**src/rtl/multiplexer_stream_nto1_pkg.sv**
```systemverilog
// Shared constants for the N:1 stream multiplexer: mode encodings, default
// sizes and a clog2 helper for tools without a working $clog2.
package mux_pkg;

    localparam logic MODE_FIXED = 1'b0;
    localparam logic MODE_RR    = 1'b1;

    localparam int DEFAULT_WIDTH    = 5;
    localparam int DEFAULT_CHANNELS = 4;

    function automatic int clog2(input int value);
        int result;
        int v;
        result = 0;
        v = value - 1;
        while (v > 0) begin
            result = result + 1;
            v = v >> 1;
        end
        return result;
    endfunction

endpackage

```
**src/rtl/multiplexer_stream_nto1_rr_arbiter.sv**
```systemverilog
// Rotating-priority arbiter: searches req starting just after the last served
// channel and moves the pointer only when the caller reports an accepted grant.
module rr_arbiter
    import mux_pkg::*;
#(
    parameter int CHANNELS = DEFAULT_CHANNELS,
    parameter int SEL_W    = $clog2(CHANNELS)
) (
    input  logic                clk,
    input  logic                rst,
    input  logic [CHANNELS-1:0] req,
    input  logic                advance,
    output logic [SEL_W-1:0]    grant_idx,
    output logic                grant_valid
);

    logic [SEL_W-1:0] rr_ptr;
    logic [SEL_W-1:0] idx;

    // Visit rr_ptr+1 .. rr_ptr+CHANNELS (the last one is rr_ptr itself).
    always_comb begin
        grant_idx   = '0;
        grant_valid = 1'b0;
        idx         = '0;
        for (int i = 1; i <= CHANNELS; i++) begin
            idx = SEL_W'((int'(rr_ptr) + i) % CHANNELS);
            if (!grant_valid && req[idx]) begin
                grant_idx   = idx;
                grant_valid = 1'b1;
            end
        end
    end

    always_ff @(posedge clk or posedge rst) begin
        if (rst) begin
            rr_ptr <= SEL_W'(CHANNELS - 1);
        end else if (advance) begin
            rr_ptr <= grant_idx;
        end
    end

endmodule

```
**src/rtl/multiplexer_stream_nto1.sv**
```systemverilog
// N-channel stream multiplexer with a 1-entry registered output, fixed-select
// or round-robin grant. Optional packet lock is enabled by MUX_PACKET_LOCK_EN.
module multiplexer_stream_nto1
    import mux_pkg::*;
#(
    parameter int WIDTH    = DEFAULT_WIDTH,
    parameter int CHANNELS = DEFAULT_CHANNELS,
    parameter int SEL_W    = $clog2(CHANNELS)
) (
    input  logic                      clk,
    input  logic                      rst,
    input  logic                      mode,
    input  logic [SEL_W-1:0]          select,
    input  logic [CHANNELS*WIDTH-1:0] in_data,
    input  logic [CHANNELS-1:0]       in_valid,
    input  logic [CHANNELS-1:0]       in_last,
    output logic [CHANNELS-1:0]       in_ready,
    output logic [WIDTH-1:0]          out_data,
    output logic [SEL_W-1:0]          out_channel,
    output logic                      out_valid,
    input  logic                      out_ready
);

    // Handshake: a word moves on channel k in any cycle where in_valid[k] and
    // in_ready[k] are both high at the rising edge; out_data moves downstream
    // when out_valid and out_ready are both high. in_ready never looks at
    // in_valid of other channels beyond the grant, and is low during reset.

    logic                load_en;
    logic                transfer;
    logic [SEL_W-1:0]    g;
    logic                grant_valid;
    logic [WIDTH-1:0]    sel_word;
    logic [CHANNELS-1:0] arb_req;
    logic [SEL_W-1:0]    arb_idx;
    logic                arb_valid;
    logic                locked;
    logic [SEL_W-1:0]    lock_ch;

`ifdef MUX_PACKET_LOCK_EN
    // Once a packet starts, it owns the output until its last word is taken.
    always_ff @(posedge clk or posedge rst) begin
        if (rst) begin
            locked  <= 1'b0;
            lock_ch <= '0;
        end else if (transfer) begin
            locked  <= !in_last[g];
            lock_ch <= g;
        end
    end
`else
    logic unused_last;
    assign unused_last = ^in_last;
    assign locked      = 1'b0;
    assign lock_ch     = '0;
`endif

    // While locked the arbiter only sees the owning channel, so rr_ptr still
    // lands on the channel actually served.
    always_comb begin
        arb_req = in_valid;
        if (locked) begin
            arb_req = in_valid & (CHANNELS'(1) << lock_ch);
        end
    end

    rr_arbiter #(
        .CHANNELS (CHANNELS),
        .SEL_W    (SEL_W)
    ) u_rr_arbiter (
        .clk         (clk),
        .rst         (rst),
        .req         (arb_req),
        .advance     (transfer && (mode == MODE_RR)),
        .grant_idx   (arb_idx),
        .grant_valid (arb_valid)
    );

    always_comb begin
        g           = '0;
        grant_valid = 1'b0;
        if (locked) begin
            g           = lock_ch;
            grant_valid = in_valid[lock_ch];
        end else if (mode == MODE_RR) begin
            g           = arb_idx;
            grant_valid = arb_valid;
        end else if (int'(select) < CHANNELS) begin
            g           = select;
            grant_valid = in_valid[select];
        end
    end

    assign load_en  = !out_valid || out_ready;
    assign transfer = load_en && grant_valid && !rst;

    always_comb begin
        in_ready = '0;
        sel_word = '0;
        for (int k = 0; k < CHANNELS; k++) begin
            if (g == SEL_W'(k)) begin
                in_ready[k] = transfer;
                sel_word    = in_data[k*WIDTH +: WIDTH];
            end
        end
    end

    // A load in the same cycle as a drain simply overwrites: no bubble.
    always_ff @(posedge clk or posedge rst) begin
        if (rst) begin
            out_valid   <= 1'b0;
            out_data    <= '0;
            out_channel <= '0;
        end else if (transfer) begin
            out_valid   <= 1'b1;
            out_data    <= sel_word;
            out_channel <= g;
        end else if (out_ready) begin
            out_valid   <= 1'b0;
        end
    end

endmodule

```
**config.mk**
```make
export PLATFORM = ihp-sg13g2
export DESIGN_NAME = multiplexer_stream_nto1
export DESIGN_NICKNAME = d
export VERILOG_FILES = /design/src/rtl/multiplexer_stream_nto1_pkg.sv /design/src/rtl/multiplexer_stream_nto1_rr_arbiter.sv /design/src/rtl/multiplexer_stream_nto1.sv
export SDC_FILE = /design/constraint.sdc
export NUM_CORES = 1
export LEC_CHECK = 0
export BUFFER_PORTS_ARGS = -buffer_cell sg13g2_buf_2
export CORE_UTILIZATION = 30
export DETAILED_ROUTE_END_ITERATION = 16
export PLACE_DENSITY_LB_ADDON = 0.08
export SETUP_SLACK_MARGIN = 0.02
export SYNTH_ARGS = -nofsm -noshare
export SYNTH_HDL_FRONTEND = slang
export SYNTH_SLANG_ARGS = --single-unit
```
**constraint.sdc**
```tcl
create_clock -name clk -period 3 [get_ports clk]
set_input_delay 0.15 -clock clk [delete_from_list [all_inputs] [get_ports clk]]
set_output_delay 0.15 -clock clk [all_outputs]
set_load 0.05 [all_outputs]
```
==> impl_metrics.tcl, run 1 <==
set metrics [dict create \
    drv_fanout 0 \
    first_global_vias 1015 \
    num-nets-final 199 \
    wirelength_um 4140 \
    final-hold-violation-count 0 \
    nWellTaps 0 \
    pre_cts_slack_ns 1.35 \
    grt_setup_unrepaired "no" \
    die_height_um 108 \
    relative_area_change_from_synthesis_to_final_layout_pct 26.7 \
    post-synth-top-area-fraction_pct 31.0 \
    cts_made_buffers 3 \
    timing.final.max_slew_violations 0 \
    route.detailed.vias_per_inst 5.94 \
    ys_types 26 \
    cts_hold_repair.buffers 0 \
    final_core_utilization_pct 40.8 \
    initial_utilization_pct 32.2 \
    clock_tree.root_cell "sg13g2_buf_4" \
    layout.cells.most_common_list "sg13g2_buf_2 (41), sg13g2_inv_1 (14)" \
    timing.rr.end "out_data[3]" \
    power_share_of_the_combinational_group_pct 39.4 \
    first_pass_iters 4 \
    crit_path_start "u_rr_arbiter.rr_ptr[0]" \
    synth-warning-count 1 \
    timing.critical_path.required_ns 2.85 \
    fmaxAchievable_ghz 0.606 \
    die_area_um2 11600 \
    core.rowCount 18 \
    clock_path_buffers 2 \
    first_pass_grt_wire_length_um 6340 \
    worst_setup_hold_path_clk_slew_ns 0.04 \
    cell_internal_pwr_uw 333 \
    skew_ns 0.00100 \
    critical_path.max_fanout 6 \
    setup_viol_count_final 0 \
    syn_nets 151 \
    fp.coreArea_um2 4900 \
    detailedRoute.firstIterationViolations 88 \
    global_route.overflow_total 0 \
    vias 968 \
    timing.setup.tns_ns 0 \
    setup.worst_path.start_class "register" \
    clock_tree_from_tritoncts "done" \
    worst_r2r_path_depth 7 \
    design_power_total_uw 497 \
    timing.slew.headroom_pct 81.0 \
    regToRegSetupSlack_ns 1.47 \
    syn-mean-instance-area_um2 13.5 \
    min_period_ns 1.65 \
    layout_worst_path_cycle_share_pct 55.0 \
    dieWidth_um 108 \
    worstSetupEndpointType "output pin" \
    min-delay-path-class "in -> reg" \
    path_class "reg -> out" \
    count_of_boundary_i_o_pins 46 \
    synthTopCellsByArea "sg13g2_dfrbpq_1 (31%), sg13g2_mux2_1 (11%), sg13g2_a221oi_1 (7.4%), sg13g2_a22oi_1 (6.9%), sg13g2_nand2b_1 (5.7%)" \
    netsw_uw 163 \
    grt_max_degree 9 \
    post_synth_instance_area_um2 1580 \
    synth_area_leader_cell "sg13g2_dfrbpq_1" \
    p_seq_share_pct 47.9 \
    port_buffers 41 \
    power.leakage_nw 183 \
    synth_seq_area_share_pct 31.0 \
    post_cts.resized_instances 0 \
    setup.worst_path.end "in_ready[2]" \
    fin_worst_hold_slack_ns 0.182 \
    final_layout_size_suffix_gt1_share_pct 30.7 \
    synthCells 117 \
    globalRouteTotalUtil_pct 5.09 \
    clock_tree.htree_level_count 1 \
    clkPwrFrac_pct 12.8 \
    clock_sink_count 10 \
    diodes 0 \
    place_congestion 0.553 \
    post_cts_setup_inserts 0 \
    drv.max_cap_violation_count 0 \
    post-route-drc-count 0 \
    num-fill-cells 350 \
    pnr_worst_setup_slack_ns 1.35 \
    tightest_slew_ns 0.477 \
    vdd_drop_max_v 0.000622 \
    final_common_cell "sg13g2_buf_2" \
    outcome "complete, no violations" \
    antenna_violations_before_repair 0 \
    route.antenna.remaining_nets 0 \
    p_sw_share_pct 32.9 \
    timing.critical_path.arrival_ns 1.50 \
    power_density_over_the_cells_nw_per_um2 248 \
    synth.ff_latch_count 10 \
    clock_latency_ns 0.16 \
    dp_hpwl_um 3550 \
    rr_startpoint "u_rr_arbiter.rr_ptr[0]" \
    wl_per_cell_um 25.4 \
]
==> how the worst min path moves through the flow <==
stage           startpoint     endpoint  slack (ns)  cells after the start
4_1_cts          out_ready    out_valid        0.18                      3
6_report         out_ready    out_valid        0.18                      3
3_5_place_dp   out_data[1]  out_data[1]        0.28                      2
2_1_floorplan    out_ready    out_valid        0.29                      2
5_1_grt          out_ready    out_valid        0.19                      3
3_3_place_gp   out_data[1]  out_data[1]        0.28                      2
==> stage by stage <==
stage,cell area (um^2),instances
after floorplan,1580,117
after global placement,1960,160
after detailed placement,1960,160
after CTS,2000,163
after global routing,2000,163
final,2000,163
==> synthesized netlist by cell type, drive strengths merged <==
cell type and n:
a21o 3, nor3 3, dfrbpq 10, nand2b 10, a22oi 10, and3 2, nand2 7, inv 15
nand3 2, buf 3, mux2 11, nor2 9, or2 4, o21ai 9, nor2b 4, and2 1
a221oi 8, a21oi 6
==> state kept, by name, summed over array words and instances, names as in the netlist <==
signal,flops
out_channel,2
out_valid,1
u_rr_arbiter.rr_ptr,2
out_data,5
==> worst max-delay path, cell delays in order (launching register included) <==
cell and delay (ns):
sg13g2_dfrbpq_1 0.22, sg13g2_and2_1 0.11, sg13g2_nand2b_1 0.08, sg13g2_a221oi_1 0.40
sg13g2_a21oi_1 0.26, sg13g2_nor2_1 0.10, sg13g2_buf_2 0.16
==> routing by layer <==
metal | wire length [um] | track usage (%) | part of all wire, %
Metal5 | 0 | 0 | 0
Metal4 | 91 | 0 | 2.2
Metal3 | 2110 | 8.96 | 51
Metal2 | 1940 | 11.7 | 47
==> power by group through the flow <==
stage | sequential [mW] | clock (mW) | combinational, mW
floorplan | 0.282 | 0 | 0.0918
global placement | 0.240 | 0 | 0.196
detailed placement | 0.239 | 0 | 0.198
CTS | 0.238 | 0.0650 | 0.198
global route | 0.241 | 0.0715 | 0.214
finish | 0.238 | 0.0634 | 0.195
==> logic make-up after synthesis <==
| group | Yosys count | synth area share, % |
|---|---|---|
| buffers and inverters | 18 | 7.24 |
| DFF | 10 | 31.0 |
| AOI/OAI and AO/OA | 36 | 25.6 |
| and+or+nand+nor | 42 | 23.3 |
| muxes | 11 | 12.8 |
==> cell type report <==
cell class | count | area (um^2) | share of cell area, %
timing repair buffer | 46 | 408 | 20.4
sequential | 10 | 490 | 24.5
multi-input combinational | 89 | 974 | 48.7
clock buffer | 3 | 43.5 | 2.18
inverter | 15 | 83.5 | 4.17
Power figures use the tool's default switching activity.
==> run 2: changes to the inputs <==
--- a/config.mk
+++ b/config.mk
@@ -5,6 +5,7 @@
 export SDC_FILE = /design/constraint.sdc
 export NUM_CORES = 1
 export LEC_CHECK = 0
+export ABC_AREA = 1
 export BUFFER_PORTS_ARGS = -buffer_cell sg13g2_buf_2
 export CORE_UTILIZATION = 30
 export DETAILED_ROUTE_END_ITERATION = 16
==> constraint.sdc (replaced) <==
create_clock -name clk -period 1.6 [get_ports clk]
set_input_delay 0.08 -clock clk [delete_from_list [all_inputs] [get_ports clk]]
set_output_delay 0.08 -clock clk [all_outputs]
set_load 0.05 [all_outputs]
==> run 2 against run 1 <==
Net effect:
- non-clock buffer count up 23
- clock skew down 0.00081 ns
- synthesized cell count up 41%
- total power rose to 3.9 times the previous value
- critical path type is now reg -> reg
- global-route usage down 0.18 points
- core utilization up 3.0 points
- cell area up 29%
- synthesized area up 17%
- first-iteration DRC count unchanged
- combinational power rose to 6.5 times the previous value
- highest routed layer unchanged
- sequential cell count unchanged
- worst hold slack worse by 0.13 ns
==> impl_metrics.tcl, run 2 <==
set metrics [dict create \
    antenna_violations_before_repair 0 \
    final_common_cell "sg13g2_buf_2" \
    timing.final.max_slew_violations 0 \
    route.antenna.remaining_nets 0 \
    setup.worst_path.start_class "register" \
    final-hold-violation-count 0 \
    post-route-cell-area_um2 2570 \
    reg.largest.list "out_data x5, out_channel x2, u_rr_arbiter.rr_ptr x2" \
    post-synth-top-area-fraction_pct 26.6 \
    die_area_um2 12900 \
    fmaxAchievable_ghz 0.651 \
    final_cells 234 \
    vdd_drop_max_v 0.0112 \
    skew_ns 0.000189 \
    timing.critical_path.arrival_ns 1.58 \
    cts_hold_repair.buffers 0 \
    final_core_utilization_pct 43.8 \
    synth_seq_area_share_pct 26.6 \
    syn-mean-instance-area_um2 11.2 \
    largest_reg_flops 5 \
    grt_max_degree 9 \
    min_period_ns 1.54 \
    dp_hpwl_um 3780 \
    num-nets-final 270 \
    post-route-drc-count 0 \
    outcome "complete, no violations" \
    layout_worst_path_cycle_share_pct 96.0 \
    placedCellCount 217 \
    num-fill-cells 402 \
    initial_utilization_pct 31.4 \
    min-delay-path-class "in -> reg" \
    vias 1221 \
    ys_types 21 \
    ys_dominant_reg_cell "sg13g2_dfrbpq_1" \
    synthCells 165 \
    worstSetupEndpointType "register" \
    dieWidth_um 113 \
    yosys.cell_count.top_type "sg13g2_nand2_1" \
    nWellTaps 0 \
    synth_area_leader_cell "sg13g2_dfrbpq_1" \
    clock_latency_ns 0.16 \
    syn_nets 199 \
    first_pass_iters 4 \
    place_congestion 0.529 \
    placed_area_um2 2260 \
    die_height_um 113 \
    setup_viol_count_final 0 \
    relative_area_change_from_synthesis_to_final_layout_pct 39.7 \
    detailedRoute.firstIterationViolations 88 \
    metal3_length_um 2200 \
    grt_setup_unrepaired "yes" \
    global_route.overflow_total 0 \
    path_class "reg -> reg" \
    drv.max_cap_violation_count 0 \
    clock_sink_count 10 \
    timing.critical_path.required_ns 1.65 \
    count_of_boundary_i_o_pins 46 \
    worst_setup_hold_path_clk_slew_ns 0.04 \
    ys_top_cells_by_count "sg13g2_nand2_1 (38), sg13g2_nand3_1 (24), sg13g2_nand2_2 (17)" \
    synth.ff_latch_count 10 \
    power.leakage_nw 218 \
    tightest_slew_ns 0.223 \
    layout.cells.most_common_list "sg13g2_buf_2 (40), sg13g2_nand2_1 (30), sg13g2_nand2_2 (25)" \
    critical_path.max_fanout 8 \
    power_density_over_the_cells_nw_per_um2 755 \
    clock_tree.root_cell "sg13g2_buf_4" \
    registers.top_by_ff_count "out_data" \
    diodes 0 \
    clock_path_buffers 2 \
    clock_tree_from_tritoncts "done" \
    port_buffers 41 \
    final_layout_size_suffix_gt1_share_pct 39.7 \
    globalRouteTotalUtil_pct 4.91 \
    fp.coreArea_um2 5880 \
    core.rowCount 20 \
    drv_fanout 0 \
    post_synth_instance_area_um2 1840 \
    first_pass_grt_wire_length_um 7140 \
    clock_tree.htree_level_count 1 \
    metal4_wirelength_um 100 \
    synth-warning-count 1 \
    metal2_wire_length_um 2410 \
    wirelength_um 4710 \
    first_global_vias 1277 \
    wl_per_cell_um 20.1 \
    route.detailed.vias_per_inst 5.22 \
    cts_made_buffers 3 \
    timing.slew.headroom_pct 91.1 \
    synthTopCellsByArea "sg13g2_dfrbpq_1 (27%), sg13g2_nand2_1 (15%), sg13g2_nand3_1 (12%), sg13g2_nand2_2 (10%), sg13g2_nor2_1 (6.3%)" \
]
## run 2: changes by cell type after synthesis, sizes merged, moves of 5 or more
| cell | delta |
|---|---|
| nand2 | +48 |
| nand3 | +22 |
| mux2 | -11 |
| nor2b | +11 |
| a22oi | -10 |
| nor2 | +9 |
| a221oi | -8 |
| nand2b | -5 |
## run 2: stage by stage
stage,setup WS (ns),power [mW],hold WS (ns),TNS [ns]
2_1_floorplan,0.207,1.36,0.154,0
3_3_place_gp,0.0898,1.61,0.224,0
3_5_place_dp,0.0725,1.63,0.228,0
4_1_cts,0.0191,1.76,0.0543,0
5_1_grt,-0.0558,2.09,0.0601,-0.257
6_report,0.0642,1.94,0.0568,0
## run 2: cell type report
cell class	count	area [um^2]	share of cell area (%)
repair buffers	69	695	27.0
inverters	17	102	3.95
multi-input cells	135	1240	48.3
flip-flops and latches	10	492	19.1
clock buffers	3	43.5	1.69
## run 2: cell families after synthesis
logic type	Yosys count	share of synthesized area [%]
compound gates	14	6.89
xor+xnor	2	1.57
buf+inv	20	9.15
flops	10	26.6
simple gates	119	55.8
## run 2: timing repair
item                       CTS  global route
pin swaps                    0            15
gates resized for setup      3            31
setup endpoints to repair    4             8
setup buffers                0            14
## run 2: report_power, final
part / total [mW] / switching, mW / internal (mW)
Combinational: 1.27 / 0.737 / 0.532
Sequential: 0.558 / 0.0669 / 0.491
Clock: 0.118 / 0.0488 / 0.0686
## run 2: path summary, 6_finish.rpt
kind                                         from                endpoint  slack, ns  depth (start not counted)
setup / recovery           u_rr_arbiter.rr_ptr[0]             out_data[2]       0.06                         15
hold / removal                          out_ready               out_valid       0.06                          2
setup reg to reg           u_rr_arbiter.rr_ptr[0]             out_data[2]       0.06                         15
hold reg to reg                    out_channel[0]          out_channel[0]       0.30                          2
max in group asynchronous                     rst             out_data[2]       1.14                          3
min in group asynchronous                     rst  u_rr_arbiter.rr_ptr[0]       0.17                          2
## run 2: critical path, cell delays in order (launching register included)
cell and delay [ns]:
sg13g2_dfrbpq_2 0.27, sg13g2_buf_8 0.11, sg13g2_xor2_1 0.14, sg13g2_nand2_2 0.09
sg13g2_nand2_2 0.06, sg13g2_nand2_2 0.06, sg13g2_nand3_1 0.06, sg13g2_nand3_1 0.11
sg13g2_nand2_2 0.07, sg13g2_buf_8 0.08, sg13g2_nand2_2 0.06, sg13g2_buf_1 0.09
sg13g2_nor2b_1 0.06, sg13g2_nor2_1 0.04, sg13g2_nor2b_1 0.08, sg13g2_nor2b_1 0.04
## run 2: routing by layer
layer | part of all wire [%] | global-route usage (%) | vias to the layer above
Metal5 | 0 | 0 | -
Metal4 | 2.1 | 0 | 0
Metal2 | 51 | 11.3 | 527
Metal1 | - | - | 669
Metal3 | 47 | 8.66 | 25
==> run 3: changes to the inputs <==
--- a/config.mk
+++ b/config.mk
@@ -6,11 +6,12 @@
 export NUM_CORES = 1
 export LEC_CHECK = 0
 export ABC_AREA = 1
-export BUFFER_PORTS_ARGS = -buffer_cell sg13g2_buf_2
 export CORE_UTILIZATION = 30
 export DETAILED_ROUTE_END_ITERATION = 16
+export DONT_BUFFER_PORTS = 1
 export PLACE_DENSITY_LB_ADDON = 0.08
 export SETUP_SLACK_MARGIN = 0.02
 export SYNTH_ARGS = -nofsm -noshare
 export SYNTH_HDL_FRONTEND = slang
 export SYNTH_SLANG_ARGS = --single-unit
+export TNS_END_PERCENT = 100
==> run 3 against run 2 <==
Net effect:
- sequential cell count did not move
- clock skew barely moved
- largest power group unchanged
- global-route usage fell by 0.33 points
- clock power barely moved
- highest routed layer unchanged
- critical path type is now reg -> out
==> impl_metrics.tcl, run 3 (synthesized netlist as in run 2, its figures left out) <==
set metrics [dict create \
    wl_per_cell_um 21.9 \
    power_share_of_the_combinational_group_pct 54.1 \
    num-nets-final 234 \
    first_pass_grt_wire_length_um 6430 \
    fmaxAchievable_ghz 0.664 \
    multiInputGateArea_um2 1230 \
    first_global_vias 1052 \
    final-hold-violation-count 0 \
    clock_sink_count 10 \
    nWellTaps 0 \
    outcome "complete, no violations" \
    vias 1056 \
    power_density_over_the_cells_nw_per_um2 814 \
    clkPwrFrac_pct 6.5 \
    dieWidth_um 113 \
    pre_cts_slack_ns 0.0222 \
    pnr_worst_setup_slack_ns 0.0945 \
    die_area_um2 12900 \
    grt_max_degree 9 \
    skew_ns 0.000620 \
    netsw_uw 812 \
    core.rowCount 20 \
    detailedRoute.firstIterationViolations 67 \
    diodes 0 \
    first_pass_iters 4 \
    wirelength_um 4330 \
    cts_made_buffers 3 \
    layout.cells.most_common_list "sg13g2_nand2_1 (32), sg13g2_nand3_1 (24), sg13g2_buf_1 (24)" \
    clock_tree.root_cell "sg13g2_buf_4" \
    final_common_cell "sg13g2_nand2_1" \
    tightest_slew_ns 0.253 \
    layout_worst_path_cycle_share_pct 94.1 \
    place_congestion 0.540 \
    largest_reg_flops 5 \
    port_buffers 0 \
    drv.max_cap_violation_count 0 \
    relative_area_change_from_synthesis_to_final_layout_pct 20.8 \
    final_layout_size_suffix_gt1_share_pct 25.3 \
    setup.worst_path.start_class "register" \
    p_sw_share_pct 44.8 \
    registers.top_by_ff_count "out_data" \
    clock_path_buffers 2 \
    cell_internal_pwr_mw 1.00 \
    vdd_drop_max_v 0.00469 \
    min_period_ns 1.51 \
    reg.largest.list "out_data x5, out_channel x2, u_rr_arbiter.rr_ptr x2" \
    critical_path.max_fanout 8 \
    setup_viol_count_final 0 \
    regToRegSetupSlack_ns 0.13 \
    p_seq_share_pct 39.4 \
    worst_setup_hold_path_clk_slew_ns 0.04 \
    post-route-drc-count 0 \
    global_route.overflow_total 0 \
    clock_tree.htree_level_count 1 \
    antenna_violations_before_repair 0 \
    route.antenna.remaining_nets 0 \
    num-fill-cells 416 \
    power.leakage_nw 236 \
    drv_fanout 0 \
    worstSetupEndpointType "output pin" \
    timing.critical_path.arrival_ns 1.43 \
    design_power_total_mw 1.81 \
    dp_hpwl_um 3580 \
    globalRouteTotalUtil_pct 4.59 \
    timing.critical_path.required_ns 1.52 \
    count_of_boundary_i_o_pins 46 \
    grt_setup_unrepaired "yes" \
    clock_latency_ns 0.16 \
    route.detailed.vias_per_inst 5.33 \
    die_height_um 113 \
    timing.final.max_slew_violations 0 \
    path_class "reg -> out" \
    min-delay-path-class "in -> reg" \
    clock_tree_from_tritoncts "done" \
    initial_utilization_pct 31.4 \
    final-seq-area_um2 492 \
    timing.slew.headroom_pct 89.9 \
    fp.coreArea_um2 5880 \
]
-- run 3: critical path: stages (launching register included) --
cell and delay [ns]:
sg13g2_dfrbpq_2 0.25, sg13g2_buf_8 0.11, sg13g2_nand2_2 0.04, sg13g2_nand2_2 0.07
sg13g2_nand2_2 0.06, sg13g2_nand2_1 0.06, sg13g2_nand2_1 0.05, sg13g2_nand3_1 0.12
sg13g2_nand2_1 0.07, sg13g2_nand2_2 0.10, sg13g2_buf_1 0.11, sg13g2_nor2_1 0.10
sg13g2_buf_8 0.12
-- run 3: layer usage --
metal | up-vias | global-route usage (%) | wire length (um)
Metal1 | 596 | - | -
Metal2 | 452 | 10.6 | 2170
Metal3 | 8 | 8.00 | 2130
Metal4 | 0 | 0 | 31
Metal5 | - | 0 | 0
-- run 3: repair_timing --
item / 4_1_cts / 5_1_grt
resized for setup: 3 / 18
endpoints found under the setup margin: 8 / 9
pin swaps: 0 / 4
hold endpoints to repair: 1 / 0
setup buffers: 0 / 15
hold buffers: 1 / 0
-- run 3: layout make-up --
cell class,instances,share of cell area [%]
multi-input cells,135,55.4
inverters,17,4.56
clock buffers,3,1.96
flip-flops and latches,10,22.1
repair buffers,33,16.0
-- run 3: final timing paths --
path | start | to | cells after the start
min in group asynchronous | rst | u_rr_arbiter.rr_ptr[0] | 1
min | mode | u_rr_arbiter.rr_ptr[0] | 2
min reg2reg | out_valid | out_valid | 2
max in group asynchronous | rst | out_channel[1] | 2
max | u_rr_arbiter.rr_ptr[0] | in_ready[1] | 12
max reg2reg | u_rr_arbiter.rr_ptr[0] | out_data[3] | 15
-- run 3: power by group through the flow --
stage          registers (mW)  clock network [mW]  logic (mW)
2_1_floorplan           0.686                   0       0.678
3_3_place_gp            0.712                   0       0.817
3_5_place_dp            0.712                   0       0.831
4_1_cts                 0.713               0.122       0.840
5_1_grt                 0.730               0.132        1.10
6_report                0.713               0.118       0.981
-- run 3: stage by stage --
step | instances | TNS (ns) | util (%) | hold WS, ns | cell area [um^2]
detailed placement | 179 | 0 | 33.4 | 0.160 | 1970
global placement | 179 | 0 | 33.4 | 0.157 | 1970
global route | 198 | -0.323 | 37.9 | 0.0900 | 2230
CTS | 183 | 0 | 34.6 | 0.0753 | 2030
finish | 198 | 0 | 37.9 | 0.0817 | 2230
floorplan | 165 | 0 | - | 0.154 | 1840
